`config.mk`:
```
export PLATFORM = asap7
export DESIGN_NAME = fetch_sequencer
export DESIGN_NICKNAME = d
export VERILOG_FILES = /design/src/rtl/fetch_sequencer.sv
export SDC_FILE = /design/constraint.sdc
export NUM_CORES = 1
export LEC_CHECK = 0
export BUFFER_PORTS_ARGS = -buffer_cell BUFx2_ASAP7_75t_R
export CORE_ASPECT_RATIO = 0.75
export CORE_MARGIN = 0.5
export CORE_UTILIZATION = 52
export CORNER = TC
export CTS_BUF_LIST = BUFx4_ASAP7_75t_R BUFx8_ASAP7_75t_R BUFx16f_ASAP7_75t_R
export CTS_CLUSTER_DIAMETER = 5
export CTS_CLUSTER_SIZE = 40
export DETAILED_ROUTE_END_ITERATION = 10
export PLACE_DENSITY = 0.8
export SKIP_LAST_GASP = 1
export SYNTH_ARGS = -nofsm -noshare
export SYNTH_HDL_FRONTEND = slang
export SYNTH_SLANG_ARGS = --single-unit
```
`constraint.sdc`:
```
# times in ps, capacitances in fF
create_clock -name clk -period 880 [get_ports clk]
set_input_delay 44 -clock clk [delete_from_list [all_inputs] [get_ports clk]]
set_output_delay 44 -clock clk [all_outputs]
set_load 2 [all_outputs]
```
`src/rtl/fetch_sequencer.sv`:
```
`timescale 1ns/1ps
// Fetch controller: per line one REQ cycle, then up to two slots go out to decode over valid/ready.
// Latency: the first instruction is valid 2 cycles after start/redirect is sampled; each line takes 3 cycles at full rate.
// Backpressure: a presented slot holds until instr_ready; a redirect drops it. FETCH_PERF_EN adds perf_issued/perf_stall counters.
module fetch_sequencer #(
  parameter int LINE_AW  = 5,
  parameter int END_LINE = 31
) (
  input  logic               clk,
  input  logic               reset,
  input  logic               start,
  output logic [LINE_AW-1:0] im_sel,
  input  logic [63:0]        im_line,
  output logic               instr_valid,
  input  logic               instr_ready,
  output logic [31:0]        instr,
  output logic               instr_compressed,
  output logic [LINE_AW:0]   instr_pc,
  input  logic               redirect_valid,
  input  logic [LINE_AW:0]   redirect_pc,
  output logic               busy,
`ifdef FETCH_PERF_EN
  output logic [15:0]        perf_issued,
  output logic [15:0]        perf_stall,
`endif
  output logic               done
);

  typedef enum logic [2:0] {
    S_IDLE   = 3'd0,
    S_REQ    = 3'd1,
    S_ISSUE0 = 3'd2,
    S_ISSUE1 = 3'd3,
    S_DONE   = 3'd4
  } state_t;

  state_t             state_q, state_d;
  logic [LINE_AW-1:0] sel_d;
  logic [63:0]        line_buf, line_buf_d;
  logic               start_slot, start_slot_d;

  logic [31:0]        slot;
  logic               issuing;
  logic               slot_nz;
  logic               advance;
  logic               is_rvc;
  logic               last_line;

  always_comb begin
    slot      = (state_q == S_ISSUE1) ? line_buf[31:0] : line_buf[63:32];
    issuing   = (state_q == S_ISSUE0) || (state_q == S_ISSUE1);
    slot_nz   = (slot != 32'h0);
    is_rvc    = (slot[1:0] != 2'b11);
    // Padding slots are skipped without ever being presented.
    advance   = issuing && (!slot_nz || instr_ready);
    last_line = (im_sel >= LINE_AW'(END_LINE));
  end

  always_comb begin
    instr_valid      = issuing && slot_nz;
    instr            = 32'h0;
    instr_compressed = 1'b0;
    instr_pc         = '0;
    if (instr_valid) begin
      instr            = is_rvc ? {16'h0, slot[15:0]} : slot;
      instr_compressed = is_rvc;
      instr_pc         = {im_sel, (state_q == S_ISSUE1)};
    end
    busy = (state_q != S_IDLE) && (state_q != S_DONE);
    done = (state_q == S_DONE);
  end

  always_comb begin
    state_d      = state_q;
    sel_d        = im_sel;
    line_buf_d   = line_buf;
    start_slot_d = start_slot;
    if (redirect_valid) begin
      state_d      = S_REQ;
      sel_d        = redirect_pc[LINE_AW:1];
      start_slot_d = redirect_pc[0];
    end else begin
      case (state_q)
        S_IDLE, S_DONE: begin
          if (start) begin
            state_d      = S_REQ;
            sel_d        = '0;
            start_slot_d = 1'b0;
          end
        end
        S_REQ: begin
          line_buf_d = im_line;
          state_d    = start_slot ? S_ISSUE1 : S_ISSUE0;
        end
        S_ISSUE0: begin
          if (advance) state_d = S_ISSUE1;
        end
        S_ISSUE1: begin
          if (advance) begin
            // Lines past END_LINE (reachable only by redirect) also terminate.
            if (last_line) begin
              state_d = S_DONE;
            end else begin
              state_d      = S_REQ;
              sel_d        = im_sel + LINE_AW'(1);
              start_slot_d = 1'b0;
            end
          end
        end
        default: state_d = S_IDLE;
      endcase
    end
  end

  always_ff @(posedge clk) begin
    if (reset) begin
      state_q    <= S_IDLE;
      im_sel     <= '0;
      line_buf   <= 64'h0;
      start_slot <= 1'b0;
    end else begin
      state_q    <= state_d;
      im_sel     <= sel_d;
      line_buf   <= line_buf_d;
      start_slot <= start_slot_d;
    end
  end

`ifdef FETCH_PERF_EN
  logic perf_clear;
  assign perf_clear = start && ((state_q == S_IDLE) || (state_q == S_DONE));

  always_ff @(posedge clk) begin
    if (reset || perf_clear) begin
      perf_issued <= 16'h0;
      perf_stall  <= 16'h0;
    end else begin
      if (instr_valid && instr_ready && (perf_issued != 16'hFFFF))
        perf_issued <= perf_issued + 16'h1;
      if (instr_valid && !instr_ready && (perf_stall != 16'hFFFF))
        perf_stall <= perf_stall + 16'h1;
    end
  end
`endif

endmodule
```
* Word level (Yosys, flattened, before mapping)
Index checks and enable logic that the tools add are counted.
** Cells by class
- Add/sub/neg operators :: 1
- Order comparisons :: 1
- Equal/unequal tests :: 13
- Mux-type cells :: 22
- Bitwise operators :: 1
- Reductions and logical operators :: 16
** Operators by type and width (number)
- $mux 32 :: 3
- $reduce_bool 32->1 :: 1
- $mux 5 :: 4
- $ne 3x3->1 const B :: 5
- $mux 3 :: 4
- $pmux 3 s4 :: 1
- $pmux 5 s2 :: 1
- $ne 2x2->1 const B :: 4
- $mux 1 :: 7
- $eq 3x2->1 const B :: 2
- $mux 6 :: 1
- $reduce_and 3->1 :: 2
- $reduce_bool 3->1 :: 2
- $add 5x1->5 const B :: 1
- $ge 5x5->1 const B :: 1
- $reduce_and 4->1 :: 1
- $reduce_or 2->1 :: 2
- $eq 3x1->1 const B :: 1
- $eq 3x3->1 const B :: 1
- $logic_and 1x1->1 :: 3
- $logic_not 3->1 :: 1
- $logic_or 1x1->1 :: 2
- $pmux 1 s2 :: 1
- $reduce_and 2->1 :: 1
- other kinds (2) :: 2
** Storage, ports and cells
- Flip-flop bits (word level) :: 73
- Logic and storage cells :: 59

* Logic depth before layout (Yosys ltp)
Gate-level depths: netlist of run 1.
- Depth after elaboration :: 9
- Depth in mapped cells :: 9
- Gate-level depth less buffers :: 7

* Least setup slack after synthesis of run 1
OpenSTA, ideal clock, no wires.
- Path kind :: register to output
- From :: register state_q[0]
- To :: output port instr[17]
- Arrival time :: 298.9 ps
- Data required time :: 836.0 ps
- Setup slack :: 537.1 ps
- Cell stages (with the launch flop) :: 9
- Path buffers :: 1
- Path through :: DFFHQNx1 INVx1 AND5x1 AO21x1 AND4x2 OR2x6 NOR2x2 BUFx6f OA211x2
** On the way
- Cells in the longest elaborated chain, start to end :: 5
- Elaborated cells on any way between the ends :: 9
- Classes of those cells :: eq/ne (3); mux (3); reduce/logical (3)
** Ends and longest elaborated chain
- start: declaration :: line 37 : state_t state_q, state_d;
- start signal: assignment :: line 122 : state_q <= state_d;
- $eq 3x2->1 :: line 50, 51
- $mux 32 :: line 50 : slot = (state_q == S_ISSUE1) ? line_buf[31:0] : line_buf[63:32];
- $reduce_bool 32->1 or $ne 2x2->1 (tied branches) :: line 52, 53
- $logic_and 1x1->1 or $mux 32 (tied branches) :: line 60, 65
- $mux 32 (*) :: line 64 : if (instr_valid) begin
- end: declaration :: line 16 : output logic [31:0] instr,
Every way passes the cells marked *; elsewhere a longest branch is shown, timed or not.

* Worst setup path in the final report of run 1
Same ends and word-level chain as after synthesis.

==> results of run 1 <==
final timing paths:
check | start | to | slack (ps) | cells past startpoint
hold / removal | reset | im_sel[0]$_SDFFE_PP0P_ | 3 | 2
setup reg to reg | state_q[2]$_SDFFE_PP0P_ | im_sel[2]$_SDFFE_PP0P_ | 512 | 7
hold reg to reg | im_sel[1]$_SDFFE_PP0P_ | im_sel[1]$_SDFFE_PP0P_ | 73 | 1
setup / recovery | state_q[0]$_SDFFE_PP0P_ | instr[17] | 319 | 8
through the flow:
step / utilization, % / area, µm² / std cells / setup WS (ps)
3_5_place_dp: 61.9 / 63.5 / 589 / 395
6_report: 64.0 / 65.7 / 604 / 319
5_1_grt: 64.0 / 65.7 / 604 / 303
3_3_place_gp: 61.9 / 63.5 / 589 / 408
2_1_floorplan: - / 55.5 / 438 / 537
4_1_cts: 64.0 / 65.7 / 604 / 324
logic make-up after synthesis:
group	after synthesis	synth area share [%]
simple gates	156	25.7
compound gates	126	26.3
buf+inv	80	8.73
flops	73	38.4
xor+xnor	3	0.868
report_power, final:
| group | switching [mW] | internal (mW) | total [mW] |
|---|---|---|---|
| clock | 0.0354 | 0.0440 | 0.0795 |
| combinational | 0.0205 | 0.0255 | 0.0461 |
| sequential | 0.00947 | 0.108 | 0.118 |
| total | 0.0654 | 0.178 | 0.243 |
layout make-up:
| class | instances | share of cell area, % |
|---|---|---|
| clock buffer | 13 | 3.02 |
| tap | 64 | 2.84 |
| sequential | 73 | 32.4 |
| clock inverter | 2 | 0.200 |
| multi-input combinational | 285 | 44.7 |
| timing repair buffer | 124 | 13.9 |
| inverter | 43 | 2.91 |
Yosys cell counts, types with 3 or more instances:
master and count:
DFFHQNx1 73, AND5x1 8, OR4x1 3, OA211x2 101, OR3x1 6, OR2x2 3
NAND2x1 102, INVx1 41, AND4x1 12, NOR2x1 7, BUFx6f 3, OA21x2 8
AO21x1 6, AND2x2 10, AO32x1 4, BUFx2 33
layer usage:
metal  up-vias  global-route usage (%)
M5           0                    3.35
M7           -                       0
M4          93                    4.23
M1        1735                       -
M3         396                    20.3
M6           0                       0
M2        2273                    32.6
state kept, by name, indices dropped and copies added (netlist names):
| register | count |
|---|---|
| start_slot | 1 |
| line_buf | 64 |
| im_sel | 5 |
| state_q | 3 |
critical path, cell delays in order (launching register included):
cell      delay [ps]
DFFHQNx1          76
INVx1             36
AND3x1            95
BUFx3             85
OR3x1             35
AND2x2            25
NOR2x2            23
OA211x2           44
BUFx2             24
==> run metrics, run 1 <==
outcome finished clean; warnings from Yosys 1; Die Footprint 129 µm²; DPL Wire Length around 930 µm; Slew @ Worst Pin 245 ps; RSZ-0062 raised after global routing false; max cap viols 0; sequential element share of the synthesized area 38.4%; leakage power between 60 and 70 nW; total power 0.243 mW; Syn Inst Count ~440; Mapped Avg Cell Area 0.127 µm²; Hold Fails Final Rpt 0; Placer Congestion 0.637; CTS tree built; crit path launch type flip-flop; Setup TNS 0 ps; CP required 836 ps; drt first-iter violations 129; most common cell after layout, fill and taps aside BUFx2; antenna cells 0; IO Pins 122; floorplan core area 103 µm²; vias ~4500; antenna-violating nets left 0; Synth top area share 38.4%; VDD IR max 1.11 mV; Tmin final 561 ps; vias in the first global route 4117; first-pass GRT wire length 1.97 mm; routed wl M4 between 150 and 200 µm; max-slew violation count 0; GRT Overall Usage between 10 and 15%; Setup CP Type reg2out; #FFs+latches synth 73; DR WL M3 532 µm; H-tree levels 3; M2 Wirelength 537 µm; fmax roughly 1.8 GHz; post-synthesis async set-or-reset flop share 0%; Setup Viol. Count Final 0; TritonRoute pass-1 iters 4; clock latency on the worst-skew pair 64 ps; area grow syn2layout 18.4%; PD cells 3710 mW/mm²; die height 9.94 µm; synth top area cells DFFHQNx1, OA211x2, NAND2x1, BUFx2, INVx1; post_cts resized 0; Worst Hold Class in2reg; net count reported at finish around 610; CTS sink cnt 73; top_reg_cell synth DFFHQNx1; largest net degree at the start of global routing 129; row count 32; root buf cell BUFx4; commonest non-fill, non-tap cells in the layout BUFx2, NAND2x1, OA211x2; clock slew at reported path FFs 25 ps; Post-Route WL 1.28 mm; CP Data Arrival Time 517 ps; DR top layer M5; Initial Utilization 54.0%; die width 12.9 µm; synthesized cell area about 55 µm²; drc violations 0; Distinct cells, synth 29; wire per inst 2.12 µm; FF+latch area 21.3 µm²; post-CTS setup buffers 0; Max clock buf depth 2; total grt overflow 0; Synth Net Count 513; vias per std cell 7.45; footprint of the multi-input gates 29.3 µm²; clock buffer count from CTS 9; Clock Skews 4.37 ps; Worst Setup End Kind primary output; period utilization a little under two thirds; layout cell share with drive strength beyond 1 50.0%; WHS between 2 and 3 ps; fillers 560; input/output buffers 121; slew margin rel. between 20% and 30%; hold-fix buffers at CTS 0; Synth area leader DFFHQNx1; CP Max Fanout 45
Power figures use the tool's default switching activity.
==> run 2: changes to the inputs <==
- CORE_UTILIZATION: 52 -> 48
- PLACE_DENSITY: 0.8 -> 0.78
- clock period: 880 -> 460 ps (I/O delays scaled with it)
==> run metrics, run 2 (same netlist as run 1, synthesis figures left out) <==
Clock Skews 4.10 ps (-0.262 ps); period utilization 97.1%; row count 34 (+6.3%); Worst Setup SP state_q[0]$_SDFFE_PP0P_; R2R Path Start state_q[1]$_SDFFE_PP0P_; final core occ 62.5% (-1.4 points); max FFs per register 64 (unchanged); crit path launch type flip-flop; routed wl M4 133 µm (-16%); CTS tree built; largest net degree at the start of global routing 129 (unchanged); layout cell share with drive strength beyond 1 56.1% (+6.1 points); CP Max Fanout 24 (-47%); TritonRoute pass-1 iters 4 (unchanged); most common cell after layout, fill and taps aside BUFx2; RSZ-0062 raised after global routing false; H-tree levels 3 (unchanged); GRT Overall Usage 11.8% (-0.49 points); post-CTS setup buffers 0 (unchanged); IO Pins 122 (unchanged); max cap viols 0 (unchanged); DR WL M3 589 µm (+11%); max-slew violation count 0 (unchanged); vias per std cell 7.11 (-4.5%); wire per inst 1.96 µm (-7.7%); commonest non-fill, non-tap cells in the layout BUFx2, NAND2x1, OA211x2; die width 13.4 µm (+3.8%); Tmin final about 450 ps; Stages on worst setup path 8 (unchanged); min-delay src redirect_pc[2]; clock slew at reported path FFs 24 ps (about the same); clock latency on the worst-skew pair 64 ps (about the same); delay-heaviest family, CP simple AND/OR/NAND/NOR gates; Worst Hold Class in2reg; footprint of the multi-input gates 29.3 µm² (unchanged); CTS sink cnt 73 (unchanged); Post-Route WL 1.34 mm (+4.4%); Final WS setup 13.1 ps (-306 ps); CP required 437 ps (-399 ps); crit path cell chain INVx1 -> AND5x1 -> AO21x1 -> AND4x2 -> OR2x6 -> INVx2 -> OA211x2 -> BUFx2; worst r2r path cells 5 (-2); CP Data Arrival Time 424 ps (-93 ps); root buf cell BUFx4; vias 4854 (+7.9%); CP Buf/Inv Count 3 (unchanged); register with the most flip-flops line_buf; floorplan core area 114 µm² (+11%); fmax roughly 2.2 GHz; Max clock buf depth 2 (unchanged); Die Footprint 138 µm² (+7.6%); Slew @ Worst Pin 227 ps (-18.2 ps); fillers 599 (+7.0%); worst hold stages 4 (+2); FF+latch area 21.3 µm² (unchanged); clock buffer count from CTS 9 (unchanged); vias in the first global route 4393 (+6.7%); Setup WS pre-CTS 88.9 ps (-306 ps); Worst Setup End Kind primary output; M2 Wirelength 563 µm (+4.8%); DPL Wire Length 958 µm (+2.7%); slowest cell on the critical path DFFHQNx1; leakage power 65.2 nW (+8.1%); PD cells 6440 mW/mm² (+74%); drt first-iter violations 186 (+44%); VDD IR max 2.03 mV (+83%); area grow syn2layout 28.0%; Hold Fails Final Rpt 0 (unchanged); net count reported at finish 685 (+12%); DR top layer M5; outcome finished clean; die height 10.3 µm (+3.7%); total grt overflow 0 (unchanged); input/output buffers 121 (unchanged); Setup Viol. Count Final 0 (unchanged); first-pass GRT wire length 2.08 mm (+5.6%); Setup CP Type reg2out; antenna-violating nets left 0 (unchanged); registers with the most flip-flops line_buf x64, im_sel x5, state_q x3; Placer Congestion 0.625 (-2.0%); Initial Utilization 48.9% (-5.2 points); crit-path max cell delay 75 ps (-20 ps); slew margin rel. 29.1% (+5.7 points); antenna cells 0 (unchanged); drc violations 0 (unchanged); Setup TNS 0 ps (unchanged)
[run 2: worst paths after layout]
path / to / slack, ps
setup / recovery: instr[8] / 13
hold / removal: im_sel[1]$_SDFFE_PP0P_ / 2
setup reg to reg: line_buf[42]$_SDFFE_PP0P_ / 117
hold reg to reg: im_sel[1]$_SDFFE_PP0P_ / 73
[run 2: where the power goes]
group          switching, mW  internal, mW
Sequential            0.0184         0.207
Clock                 0.0663        0.0670
Combinational         0.0417        0.0566
Total                  0.126         0.331
[run 2: through the flow]
step | cell area (µm²) | total power, mW | cells | hold WS, ps
2_1_floorplan | 55.5 | 0.298 | 438 | 32.6
3_3_place_gp | 63.9 | 0.319 | 595 | 50.8
3_5_place_dp | 63.9 | 0.319 | 595 | 51.4
4_1_cts | 70.9 | 0.457 | 682 | 0.318
5_1_grt | 71.0 | 0.469 | 683 | 0.174
6_report | 71.0 | 0.457 | 683 | 1.81
[run 2: layout make-up]
cell class | count | area share, %
Clock buffer | 12 | 2.24
Clock inverter | 4 | 0.370
Inverter | 43 | 2.69
Multi-Input combinational cell | 285 | 41.3
Sequential cell | 73 | 30.0
Tap cell | 68 | 2.79
Timing Repair Buffer | 198 | 20.6
[run 2: layer usage]
layer,vias to the layer above,track usage (%)
M1,1884,-
M2,2522,30.0
M3,359,20.2
M4,89,4.26
M5,0,3.43
M6,0,0
M7,-,0
[run 2: worst min-delay path, stage by stage]
cell      delay, ps
BUFx2            16
NAND2x1           8
OA211x2          23
AOI211x1         10
[run 2: timing repair]
item / CTS / global route
endpoints found under the hold margin: 71 / 1
endpoints found under the setup margin: 0 / 0
gates resized for setup: 0 / 0
hold buffers: 71 / 1
==> run 3: changes to the inputs <==
- CORE_MARGIN: 0.5 -> 1
==> run metrics, run 3 (same netlist as run 1, synthesis figures left out) <==
Tmin final 447 ps (-0.311 ps); R2R Path Start state_q[0]$_SDFFE_PP0P_; input/output buffers 121 (unchanged); commonest non-fill, non-tap cells in the layout BUFx2, NAND2x1, OA211x2; TritonRoute pass-1 iters 4 (unchanged); die width 14.4 µm (+7.5%); register with the most flip-flops line_buf; Setup CP Type reg2out; vias in the first global route 4418 (+0.57%); clock buffer count from CTS 9 (unchanged); R2R Path End im_sel[0]$_SDFFE_PP0P_; Setup TNS 0 ps (unchanged); row count 34 (unchanged); CP Data Arrival Time 424 ps (about the same); max cap viols 0 (unchanged); WHS 1.57 ps (-0.242 ps); antenna-violating nets left 0 (unchanged); Die Footprint 163 µm² (+18%); max-slew violation count 0 (unchanged); slew margin rel. 25.2% (-3.9 points); Comb pwr share 22.0% (+0.5 points); fmax 2.24 GHz (about the same); clock latency on the worst-skew pair 63 ps (about the same); Worst Hold Class in2reg; IO Pins 122 (unchanged); Hold Path Sink im_sel[1]$_SDFFE_PP0P_; max FFs per register 64 (unchanged); GRT Overall Usage 10.6% (-1.2 points); Clock Skews 4.64 ps (+0.540 ps); Reg power frac 50.7% (+1.4 points); drc violations 0 (unchanged); net count reported at finish 686 (+0.15%); Sw Ratio 27.6% (-0.049 points); register-to-register setup slack 87 ps (-30 ps); post_cts resized 0 (unchanged); antenna cells 0 (unchanged); RSZ-0062 raised after global routing false; Setup WS pre-CTS 93.1 ps (+4.18 ps); leakage power 65.2 nW (about the same); vias 4829 (-0.52%); PD cells 6290 mW/mm² (-2.4%); Setup Viol. Count Final 0 (unchanged); layout cell share with drive strength beyond 1 56.0% (-0.072 points); Net Switching 0.123 mW (-2.7%); Slew @ Worst Pin 239 ps (+12.4 ps); Max clock buf depth 2 (unchanged); Pint 0.322 mW (-2.5%); worst hold stages 3 (-1); VDD IR max 1.82 mV (-10%); die height 11.3 µm (+9.7%); Hold Fails Final Rpt 0 (unchanged); min-delay src reset; period utilization 97.1% (about the same); Initial Utilization 48.9% (unchanged); largest net degree at the start of global routing 63 (-51%); Final Non-Filler Cells 682 (-0.15%); clock slew at reported path FFs 23 ps (about the same); Post-Route WL 1.40 mm (+4.6%); Worst Setup End Kind primary output; worst r2r path cells 8 (+3); CTS tree built; registers with the most flip-flops line_buf x64, im_sel x5, state_q x3; area grow syn2layout 27.8%; most common cell after layout, fill and taps aside BUFx2; wire per inst 2.05 µm (+4.7%); post-CTS setup buffers 0 (unchanged); Final WS setup 13.4 ps (+0.311 ps); H-tree levels 3 (unchanged); CP required 437 ps (about the same); power share of the clock group 27.4% (-1.8 points); Worst Setup SP state_q[0]$_SDFFE_PP0P_; CTS sink cnt 73 (unchanged); floorplan core area 114 µm² (unchanged); root buf cell BUFx4; Placer Congestion 0.633 (+1.3%); total grt overflow 0 (unchanged); first-pass GRT wire length 2.19 mm (+5.4%); outcome finished clean; vias per std cell 7.08 (-0.37%); DPL Wire Length 1.02 mm (+6.1%); CP Max Fanout 24 (unchanged); crit path launch type flip-flop; drt first-iter violations 165 (-11%); Cell Count Post-Placement 596 (+0.17%)
-- run 3: critical path, cell delays in order, from the launching register on --
cell,delay [ps]
DFFHQNx1,75
INVx1,38
AND5x1,46
AO21x1,18
AND4x2,44
OR2x6,30
INVx2,28
OA211x2,52
BUFx2,25
-- run 3: power by group through the flow --
stage	sequential, mW	combinational, mW	clock (mW)
2_1_floorplan	0.229	0.0695	0
3_3_place_gp	0.233	0.0862	0
3_5_place_dp	0.233	0.0867	0
4_1_cts	0.225	0.0974	0.123
5_1_grt	0.227	0.103	0.129
6_report	0.226	0.0979	0.122
-- run 3: worst max-delay path by stage --
stage | depth (start not counted) | slack, ps | endpoint
after floorplan | 8 | 138 | instr[17]
after global placement | 8 | 97 | instr[3]
after detailed placement | 8 | 93 | instr[7]
after CTS | 8 | 20 | instr[3]
after global routing | 8 | 3 | instr[10]
final | 8 | 13 | instr[10]
-- run 3: final cells by class --
type                    count  area, µm²
clock buffers              12       1.44
clock inverters             2      0.146
fillers                   610       42.6
inverters                  43       1.91
multi-input cells         285       29.3
flip-flops and latches     73       21.3
well taps                  68       1.98
repair buffers            199       14.8
-- run 3: timing repair --
action,4_1_cts,5_1_grt
endpoints found under the setup margin,0,0
hold buffers,71,1
endpoints found under the hold margin,70,1
-- run 3: routing by layer --
| metal | GRT usage, % | vias up | wire (µm) |
|---|---|---|---|
| M7 | 0 | - | 0 |
| M2 | 26.4 | 2485 | 583 |
| M1 | - | 1884 | - |
| M4 | 3.95 | 93 | 145 |
| M5 | 3.84 | 0 | 79 |
| M3 | 18.1 | 367 | 590 |
| M6 | 0 | 0 | 0 |
-- run 3: metrics by stage --
| step | utilization (%) | total power [mW] | cell area (µm²) |
|---|---|---|---|
| after CTS | 62.4 | 0.446 | 70.8 |
| final | 62.4 | 0.445 | 70.9 |
| after global placement | 56.4 | 0.319 | 64.0 |
| after detailed placement | 56.4 | 0.319 | 64.0 |
| after floorplan | - | 0.298 | 55.5 |
| after global routing | 62.4 | 0.458 | 70.9 |
